==> src/rtl/regfile_wb_arbiter_if.sv <==
// Bus bundle between the WB stage, the multicycle result path, decode and the regFile write port.
// master = the surrounding pipeline, slave = the arbiter.
interface regfile_wb_arbiter_if #(
  parameter int WORD_SIZE  = 32,
  parameter int ADDR_WIDTH = 5,
  parameter int FIFO_DEPTH = 2
);
  localparam int CW = $clog2(FIFO_DEPTH) + 1;

  logic                  wb_we;
  logic [ADDR_WIDTH-1:0] wb_addr;
  logic [WORD_SIZE-1:0]  wb_data;
  logic                  wb_hold;
  logic                  mc_valid;
  logic                  mc_ready;
  logic [ADDR_WIDTH-1:0] mc_addr;
  logic [WORD_SIZE-1:0]  mc_data;
  logic                  mc_issue;
  logic [ADDR_WIDTH-1:0] mc_issue_addr;
  logic [ADDR_WIDTH-1:0] rs1_addr;
  logic [ADDR_WIDTH-1:0] rs2_addr;
  logic                  rs1_busy;
  logic                  rs2_busy;
  logic                  sb_conflict;
  logic                  rf_we;
  logic [ADDR_WIDTH-1:0] rf_addr;
  logic [WORD_SIZE-1:0]  rf_data;
  logic [CW-1:0]         fifo_count;

  modport master (
    output wb_we, wb_addr, wb_data, mc_valid, mc_addr, mc_data,
           mc_issue, mc_issue_addr, rs1_addr, rs2_addr,
    input  wb_hold, mc_ready, rs1_busy, rs2_busy, sb_conflict,
           rf_we, rf_addr, rf_data, fifo_count
  );

  modport slave (
    input  wb_we, wb_addr, wb_data, mc_valid, mc_addr, mc_data,
           mc_issue, mc_issue_addr, rs1_addr, rs2_addr,
    output wb_hold, mc_ready, rs1_busy, rs2_busy, sb_conflict,
           rf_we, rf_addr, rf_data, fifo_count
  );
endinterface

==> src/rtl/regfile_wb_arbiter.sv <==
// Shares the regFile write port between the WB stage and buffered multicycle results,
// and tracks which registers still await a multicycle result.
module regfile_wb_arbiter #(
  parameter int WORD_SIZE  = 32,
  parameter int ADDR_WIDTH = 5,
  parameter int FIFO_DEPTH = 2,
  parameter int MAX_STARVE = 4
) (
  input logic clk_i,
  input logic rst_i,
  regfile_wb_arbiter_if.slave bus
);
  localparam int PW   = $clog2(FIFO_DEPTH);
  localparam int CW   = PW + 1;
  localparam int AGW  = $clog2(MAX_STARVE + 1);
  localparam int NREG = 2 ** ADDR_WIDTH;
  localparam logic [CW-1:0]  DEPTH_C  = CW'(FIFO_DEPTH);
  localparam logic [AGW-1:0] STARVE_C = AGW'(MAX_STARVE);

  logic [ADDR_WIDTH-1:0] fifo_addr_q [FIFO_DEPTH];
  logic [WORD_SIZE-1:0]  fifo_data_q [FIFO_DEPTH];
  logic [PW-1:0]         wr_ptr_q, wr_ptr_d;
  logic [PW-1:0]         rd_ptr_q, rd_ptr_d;
  logic [CW-1:0]         count_q, count_d;
  logic [AGW-1:0]        age_q, age_d;
  logic [NREG-1:0]       pending_q, pending_d;

  logic                  wb_req;
  logic                  fifo_empty;
  logic                  mc_ready;
  logic                  push;
  logic                  pop;
  logic                  head_go;
  logic                  issue_vld;
  logic [ADDR_WIDTH-1:0] head_addr;
  logic [WORD_SIZE-1:0]  head_data;

  assign wb_req     = bus.wb_we & (bus.wb_addr != '0);
  assign fifo_empty = (count_q == '0);
  assign mc_ready   = ~rst_i & (count_q < DEPTH_C);
  // x0 results are acknowledged but never stored
  assign push       = bus.mc_valid & mc_ready & (bus.mc_addr != '0);
  assign head_addr  = fifo_addr_q[rd_ptr_q];
  assign head_data  = fifo_data_q[rd_ptr_q];
  assign head_go    = ~fifo_empty & (~wb_req | (age_q >= STARVE_C));
  assign pop        = head_go & ~rst_i;
  assign issue_vld  = bus.mc_issue & (bus.mc_issue_addr != '0);

  assign bus.mc_ready    = mc_ready;
  assign bus.fifo_count  = count_q;
  assign bus.rs1_busy    = ~rst_i & pending_q[bus.rs1_addr];
  assign bus.rs2_busy    = ~rst_i & pending_q[bus.rs2_addr];
  assign bus.sb_conflict = ~rst_i & issue_vld & pending_q[bus.mc_issue_addr];

  always_comb begin
    bus.rf_we   = 1'b0;
    bus.rf_addr = '0;
    bus.rf_data = '0;
    bus.wb_hold = 1'b0;
    if (!rst_i) begin
      if (head_go) begin
        bus.rf_we   = 1'b1;
        bus.rf_addr = head_addr;
        bus.rf_data = head_data;
        bus.wb_hold = wb_req;
      end else if (wb_req) begin
        bus.rf_we   = 1'b1;
        bus.rf_addr = bus.wb_addr;
        bus.rf_data = bus.wb_data;
      end
    end
  end

  always_comb begin
    wr_ptr_d  = wr_ptr_q;
    rd_ptr_d  = rd_ptr_q;
    count_d   = count_q;
    age_d     = age_q;
    pending_d = pending_q;
    if (push) wr_ptr_d = wr_ptr_q + PW'(1);
    if (pop)  rd_ptr_d = rd_ptr_q + PW'(1);
    case ({push, pop})
      2'b10:   count_d = count_q + CW'(1);
      2'b01:   count_d = count_q - CW'(1);
      default: count_d = count_q;
    endcase
    if (fifo_empty || pop) begin
      age_d = '0;
    end else if (age_q < STARVE_C) begin
      age_d = age_q + AGW'(1);
    end
    // a same-cycle issue to the popped register keeps it pending
    if (pop)       pending_d[head_addr]         = 1'b0;
    if (issue_vld) pending_d[bus.mc_issue_addr] = 1'b1;
    pending_d[0] = 1'b0;
  end

  always_ff @(posedge clk_i or posedge rst_i) begin
    if (rst_i) begin
      wr_ptr_q  <= '0;
      rd_ptr_q  <= '0;
      count_q   <= '0;
      age_q     <= '0;
      pending_q <= '0;
    end else begin
      wr_ptr_q  <= wr_ptr_d;
      rd_ptr_q  <= rd_ptr_d;
      count_q   <= count_d;
      age_q     <= age_d;
      pending_q <= pending_d;
    end
  end

  always_ff @(posedge clk_i) begin
    if (push) begin
      fifo_addr_q[wr_ptr_q] <= bus.mc_addr;
      fifo_data_q[wr_ptr_q] <= bus.mc_data;
    end
  end
endmodule

==> src/flat_wrapper.sv <==
// flat-port wrapper written by rule: the top's interface ports become plain ports
module regfile_wb_arbiter_flat 
#(
  parameter int WORD_SIZE  = 32,
  parameter int ADDR_WIDTH = 5,
  parameter int FIFO_DEPTH = 2,
  parameter int MAX_STARVE = 4
)
  (clk_i, rst_i, bus_wb_we, bus_wb_addr, bus_wb_data, bus_mc_valid, bus_mc_addr, bus_mc_data, bus_mc_issue, bus_mc_issue_addr, bus_rs1_addr, bus_rs2_addr, bus_wb_hold, bus_mc_ready, bus_rs1_busy, bus_rs2_busy, bus_sb_conflict, bus_rf_we, bus_rf_addr, bus_rf_data, bus_fifo_count);
  regfile_wb_arbiter_if #(.WORD_SIZE(WORD_SIZE), .ADDR_WIDTH(ADDR_WIDTH), .FIFO_DEPTH(FIFO_DEPTH)) bus_i ();
  input logic clk_i;
  input logic rst_i;
  input wire logic [$bits(bus_i.wb_we)-1:0] bus_wb_we;
  input wire logic [$bits(bus_i.wb_addr)-1:0] bus_wb_addr;
  input wire logic [$bits(bus_i.wb_data)-1:0] bus_wb_data;
  input wire logic [$bits(bus_i.mc_valid)-1:0] bus_mc_valid;
  input wire logic [$bits(bus_i.mc_addr)-1:0] bus_mc_addr;
  input wire logic [$bits(bus_i.mc_data)-1:0] bus_mc_data;
  input wire logic [$bits(bus_i.mc_issue)-1:0] bus_mc_issue;
  input wire logic [$bits(bus_i.mc_issue_addr)-1:0] bus_mc_issue_addr;
  input wire logic [$bits(bus_i.rs1_addr)-1:0] bus_rs1_addr;
  input wire logic [$bits(bus_i.rs2_addr)-1:0] bus_rs2_addr;
  output wire logic [$bits(bus_i.wb_hold)-1:0] bus_wb_hold;
  output wire logic [$bits(bus_i.mc_ready)-1:0] bus_mc_ready;
  output wire logic [$bits(bus_i.rs1_busy)-1:0] bus_rs1_busy;
  output wire logic [$bits(bus_i.rs2_busy)-1:0] bus_rs2_busy;
  output wire logic [$bits(bus_i.sb_conflict)-1:0] bus_sb_conflict;
  output wire logic [$bits(bus_i.rf_we)-1:0] bus_rf_we;
  output wire logic [$bits(bus_i.rf_addr)-1:0] bus_rf_addr;
  output wire logic [$bits(bus_i.rf_data)-1:0] bus_rf_data;
  output wire logic [$bits(bus_i.fifo_count)-1:0] bus_fifo_count;
  assign bus_i.wb_we = bus_wb_we;
  assign bus_i.wb_addr = bus_wb_addr;
  assign bus_i.wb_data = bus_wb_data;
  assign bus_i.mc_valid = bus_mc_valid;
  assign bus_i.mc_addr = bus_mc_addr;
  assign bus_i.mc_data = bus_mc_data;
  assign bus_i.mc_issue = bus_mc_issue;
  assign bus_i.mc_issue_addr = bus_mc_issue_addr;
  assign bus_i.rs1_addr = bus_rs1_addr;
  assign bus_i.rs2_addr = bus_rs2_addr;
  assign bus_wb_hold = bus_i.wb_hold;
  assign bus_mc_ready = bus_i.mc_ready;
  assign bus_rs1_busy = bus_i.rs1_busy;
  assign bus_rs2_busy = bus_i.rs2_busy;
  assign bus_sb_conflict = bus_i.sb_conflict;
  assign bus_rf_we = bus_i.rf_we;
  assign bus_rf_addr = bus_i.rf_addr;
  assign bus_rf_data = bus_i.rf_data;
  assign bus_fifo_count = bus_i.fifo_count;
  regfile_wb_arbiter #(.WORD_SIZE(WORD_SIZE), .ADDR_WIDTH(ADDR_WIDTH), .FIFO_DEPTH(FIFO_DEPTH), .MAX_STARVE(MAX_STARVE)) u_core (.clk_i(clk_i), .rst_i(rst_i), .bus(bus_i));
endmodule
==> config.mk <==
export PLATFORM = asap7
export DESIGN_NAME = regfile_wb_arbiter_flat
export DESIGN_NICKNAME = d
export VERILOG_FILES = /design/src/rtl/regfile_wb_arbiter_if.sv /design/src/rtl/regfile_wb_arbiter.sv /design/src/flat_wrapper.sv
export SDC_FILE = /design/constraint.sdc
export NUM_CORES = 1
export LEC_CHECK = 0
export BUFFER_PORTS_ARGS = -buffer_cell BUFx2_ASAP7_75t_R
export CORE_MARGIN = 0.5
export CORE_UTILIZATION = 29
export CORNER = BC
export DETAILED_ROUTE_END_ITERATION = 12
export GPL_ROUTABILITY_DRIVEN = 1
export SYNTH_ARGS = -nofsm -noshare
export SYNTH_HDL_FRONTEND = slang
export SYNTH_SLANG_ARGS = --single-unit
==> constraint.sdc <==
# times in ps, capacitances in fF
create_clock -name clk_i -period 540 [get_ports clk_i]
set_input_delay 81 -clock clk_i [delete_from_list [all_inputs] [get_ports clk_i]]
set_output_delay 81 -clock clk_i [all_outputs]
set_load 0.5 [all_outputs]
# Word level (Yosys, flattened, before mapping)
# Memory sizes are Yosys's and may differ from the RTL's.
# Index checks and enable logic that the tools add are counted.
# Widths: inputs -> output; s select.
# word_totals
regBits	38
ramBits	74
input_bits	94
output_inout_bits	45
elab_cells	78
n_memories	2
# memory_table
name	depth	width	read_ports	rd_ports_with_merged_regs	wr	line_no	text
u_core.fifo_data_q	2	32	1	0	1	regfile_wb_arbiter.sv:21	logic [WORD_SIZE-1:0] fifo_data_q [FIFO_DEPTH];
u_core.fifo_addr_q	2	5	1	0	1	regfile_wb_arbiter.sv:20	logic [ADDR_WIDTH-1:0] fifo_addr_q [FIFO_DEPTH];
# classes
addsub	5
order_cmp	9
n_eq_ne	2
mux	28
bitwise	18
n_reduce_logical	9
# op_table
operator	n
$mux 32	5
$and 32x32->32	1
$not 32->32	1
$or 32x32->32	1
$lt 5x6->1 const B	4
$bmux 1 s5	3
$mux 5	3
$reduce_bool 5->1	3
$mux 1	12
$and 1x1->1	11
$demux 1 s5	2
$ge 5x1->1 const B	2
$mux 3	2
$pmux 2 s2	1
$reduce_bool 2->1	2
$add 3x1->3 const B	1
$ge 3x3->1 const B	1
$lt 3x3->1 const B	1
$not 1->1	3
$add 1x1->1 const B	2
$add 2x1->2 const B	1
$eq 2x1->1 const B	1
$eq 2x2->1 const B	1
$logic_and 1x1->1	2
5 further kinds	5

# Depth between registers and ports, before layout
# An unclocked memory read counts as a cell.
# depth
depth_word	10
mapped_depth	7
mapped_depth_nobuf	5

# Worst setup path after synthesis
# Ideal clock, no wire load.
# synth_timing
path_kind	input to output
from	input port bus_wb_addr[4]
to	output port bus_rf_data[14]
arrival_time_ps	210.5
required_time_ps	459.0
setup_slack_ps	248.5
cell_stages	6
n_path_buf	2
cell_sequence	OR5x1 > AO21x1 > BUFx3 > BUFx3 > AND3x1 > OA21x2
# synth_via
elab_chain_len	7
elab_cells_between_ends	8
classes_between	3 x mux; 4 x bitwise; 1 x reduce/logical
# synth_rtl
element	line_no	text
start: declaration	flat_wrapper.sv:14	input wire logic [$bits(bus_i.wb_addr)-1:0] bus_wb_addr;
$reduce_bool 5->1 *	regfile_wb_arbiter.sv:38	assign wb_req = bus.wb_we & (bus.wb_addr != '0);
$and 1x1->1 *	regfile_wb_arbiter.sv:38	
$not 1->1	regfile_wb_arbiter.sv:45	assign head_go = ~fifo_empty & (~wb_req | (age_q >= STARVE_C));
$or 1x1->1	regfile_wb_arbiter.sv:45	
$and 1x1->1	regfile_wb_arbiter.sv:45	
$mux 32 *	regfile_wb_arbiter.sv:61	if (head_go) begin
$mux 32 *	regfile_wb_arbiter.sv:60	if (!rst_i) begin
end: declaration	flat_wrapper.sv:30	output wire logic [$bits(bus_i.rf_data)-1:0] bus_rf_data;
# Mark *: on every way between the ends. The rest lies on a longest branch, timed or not.

# Worst setup path in the final report
# layout_timing
from	register u_core.rd_ptr_q
to	output port bus_rf_addr[4]
# layout_via
elab_chain_len	3
# layout_rtl
element	line_no	text
start: declaration	regfile_wb_arbiter.sv:23	logic [PW-1:0] rd_ptr_q, rd_ptr_d;
start signal: assignment	regfile_wb_arbiter.sv:107	rd_ptr_q <= rd_ptr_d;
$mem_v2 2x5	--	
$mux 5	regfile_wb_arbiter.sv:61	
$mux 5	regfile_wb_arbiter.sv:60	
end: declaration	flat_wrapper.sv:29	output wire logic [$bits(bus_i.rf_addr)-1:0] bus_rf_addr;
# No other way between the ends.

==> summary.md <==
| Metric | Value |
|---|---|
| Pwr dens | `15200 nW/um2` |
| # rows | `68` |
| Post-synth cell types | `33` |
| CTS hold repair buffers | `0` |
| Final Power | `1690 uW` |
| Synth top area share | `0.220` |
| Fill cells | `1656` |
| CP arrival | `321 ps` |
| Fin nets | `1022` |
| Clock Tree Buf Depth | `2` |
| Wire per inst | `2.07 um` |
| Routed via count | `7517` |
| Synth Warn # | `1` |
| Largest family of logic cells by synthesized area | `compound AO/OA/AOI/OAI gates` |
| Status | `finished, final reports clean` |
| Most frequent cell after synthesis | `AO21x1` |
| Critical path, cell by cell | `INVx2, AOI21x1, AO21x1, AND2x2, BUFx2` |
| Synth Register Bits | `112` |
| Worst Path Class, Setup | `reg2out` |
| First drt pass iteration count | `6` |
| Vias in the first global route | `6942` |
| Most area-consuming cells after synthesis | `DFFHQNx1 22%, DFFASRHQNx1 15%, AO21x1 10%` |
| ANT cells | `0` |
| Pins Over Slew Limit | `0` |
| Final setup fails | `0` |
| RSZ-0062 raised after global routing | `false` |
| Average size of a mapped cell | `0.124 um2` |
| Worst Reg-to-Reg Cells | `5` |
| CTS buffer count | `9` |
| Placed insts | `1053` |
| Die area | `377 um2` |
| Main synth FF type | `DFFHQNx1` |
| Crit-path max FO | `26` |
| Peak VDD IR | `3.06 mV` |
| Grt ovf | `0` |
| Fmax | `2490 MHz` |
| Mapped Area | `98.3 um2` |
| Complex-gate fraction of the synthesized area | `0.295` |
| Final core utilization | `0.330` |
| Drt drc | `0` |
| Post-Route WL | `2210 um` |
| Worst-Skew Late Latency | `51 ps` |
| First-pass GRT wire length | `3450 um` |
| Post-Layout Cell Count | `1068` |
| Antenna Nets Post-Route | `0` |
| Final min period | `402 ps` |
| Initial Util | `0.292` |
| Setup Skew | `3.61 ps` |
| Seq/Total Area, Yosys | `0.366` |
| Worst EP required | `459 ps` |
| DR iter-0 viols | `191` |
| Ys async rst share | `0.339` |
| Post-Syn Instances | `795` |
| CTS tree | `done` |
| Max Cap Viol | `0` |
| Hold path depth | `2` |
| Worst setup EP type | `primary output` |
| Largest net degree at the start of global routing | `42` |
| Detailed-route vias per instance | `7.04` |
| Adder-cell share of the synthesized area | `0` |
| Tot GR Track Use | `0.0705` |
| Die Span Y | `19.4 um` |
| Tcrit/Tclk final | `0.744` |
| Area Growth Syn to Fin | `13.1%` |
| Hold Fails Final Rpt | `0` |
| IO Count | `139` |
| Slowest cell on crit path | `DFFASRHQNx1` |
| Post-CTS setup buffer count | `0` |
| CTS root buf | `BUFx4` |
| Core area | `337 um2` |
| Largest stage delay on the critical path | `101 ps` |
| Worst min-delay path category | `in2reg` |
| Startpoint types | `flip-flop` |
| Final setup TNS | `0 ps` |
| Slew HR | `0.490` |
| Placed cell area | `109 um2` |
| GP Congestion | `0.572` |
| Leakage | `0.0632 uW` |
| H-tree depth | `3` |
| Most frequent cells after synthesis | `116 x AO21x1, 88 x NAND2x1, 79 x NOR2x1, 79 x OA211x2, 74 x DFFHQNx1` |
| IO Port Bufs | `138` |
| Clk sinks | `112` |
| Measured slew at the worst slew-check pin | `163 ps` |
| Resize count post-CTS | `0` |
| Design area | `111 um2` |
| Reg clk slew, reported paths | `26 ps` |
| Hpwl dp | `1650 um` |
| Share of layout cells above drive strength 1 | `0.325` |
| Post-synthesis simple-gate area fraction | `0.246` |
| Die W | `19.4 um` |
| Area leader, netlist | `DFFHQNx1` |
| Post-synthesis xor/xnor area fraction | `0.00816` |
[area by class of cell]
class	count	area (um2)	area share
tie	38	1.66	0.0149
inverter	69	3.05	0.0274
timing repair buffer	142	10.5	0.0947
tap	136	3.97	0.0357
clock buffer	10	1.04	0.00931
clock inverter	5	0.919	0.00826
sequential	112	36.0	0.324
multi-input combinational	556	54.0	0.486
[final timing paths]
kind                                       endpoint  slack, ps                 from
hold / removal             u_core.fifo_data_q[0][1]         41       bus_mc_data[1]
hold reg to reg                 u_core.pending_q[4]         47  u_core.pending_q[4]
min in group asynchronous           u_core.age_q[1]         49                rst_i
max in group asynchronous      u_core.pending_q[12]        406                rst_i
setup reg to reg               u_core.pending_q[30]        243      u_core.rd_ptr_q
setup / recovery                     bus_rf_addr[4]        138      u_core.rd_ptr_q
[where the power goes]
| part | switching (uW) | internal, uW |
|---|---|---|
| clock network | 111 | 52.4 |
| registers | 151 | 574 |
| logic | 370 | 431 |
[critical path: cells and delay by family, from the launching register on]
family,cells,cell delay (ps)
flops,1,101
simple gates,1,14
compound gates,2,59
buf+inv,2,88
[registers in the layout (all words and copies together) (netlist names)]
register	count
u_core.fifo_data_q	64
u_core.age_q	3
u_core.rd_ptr_q	1
u_core.bus.fifo_count	2
u_core.pending_q	31
u_core.wr_ptr_q	1
u_core.fifo_addr_q	10
[cells by family (layout without fill, tap and decap cells)]
logic type / after synthesis / after routing
compound gates: 279 / 279
xor+xnor: 5 / 5
flops: 112 / 112
other cells: 1 / 38
simple gates: 272 / 272
buf+inv: 126 / 226
[routing by layer]
layer	wire (um)	vias up	GRT usage	part of all wire
M7	0	-	0	0
M6	0	0	0	0
M5	79	0	0.0224	0.036
M4	210	85	0.0274	0.095
M3	1030	423	0.134	0.47
M2	889	4036	0.162	0.40
M1	-	2973	-	-
[cells in the final DEF (no fill, tap or decap), types with 2 or more instances in the layout]
master	instances
DFFHQNx1	74
INVx2	2
AND4x2	2
OR3x1	22
DFFASRHQNx1	38
BUFx6f	2
INVx4	2
OAI21x1	29
NOR2x1	79
AOI21x1	7
OA211x2	79
BUFx2	138
NAND2x1	88
OA21x2	30
TIEHIx1	38
XNOR2x2	5
AND2x2	21
INVx1	67
CKINVDCx5p33	2
BUFx4	9
AND3x1	45
OR5x1	3
OA31x2	2
OR4x1	6
AO21x1	116
BUFx3	2
AO32x1	13
OR2x2	2
[through the flow]
| step | worst slack [ps] | hold slack [ps] |
|---|---|---|
| floorplan | 249 | 45.3 |
| global placement | 166 | 46.3 |
| detailed placement | 165 | 46.8 |
| CTS | 135 | 38.7 |
| global route | 119 | 37.4 |
| finish | 138 | 40.6 |
(Power assumes the default switching activity.)
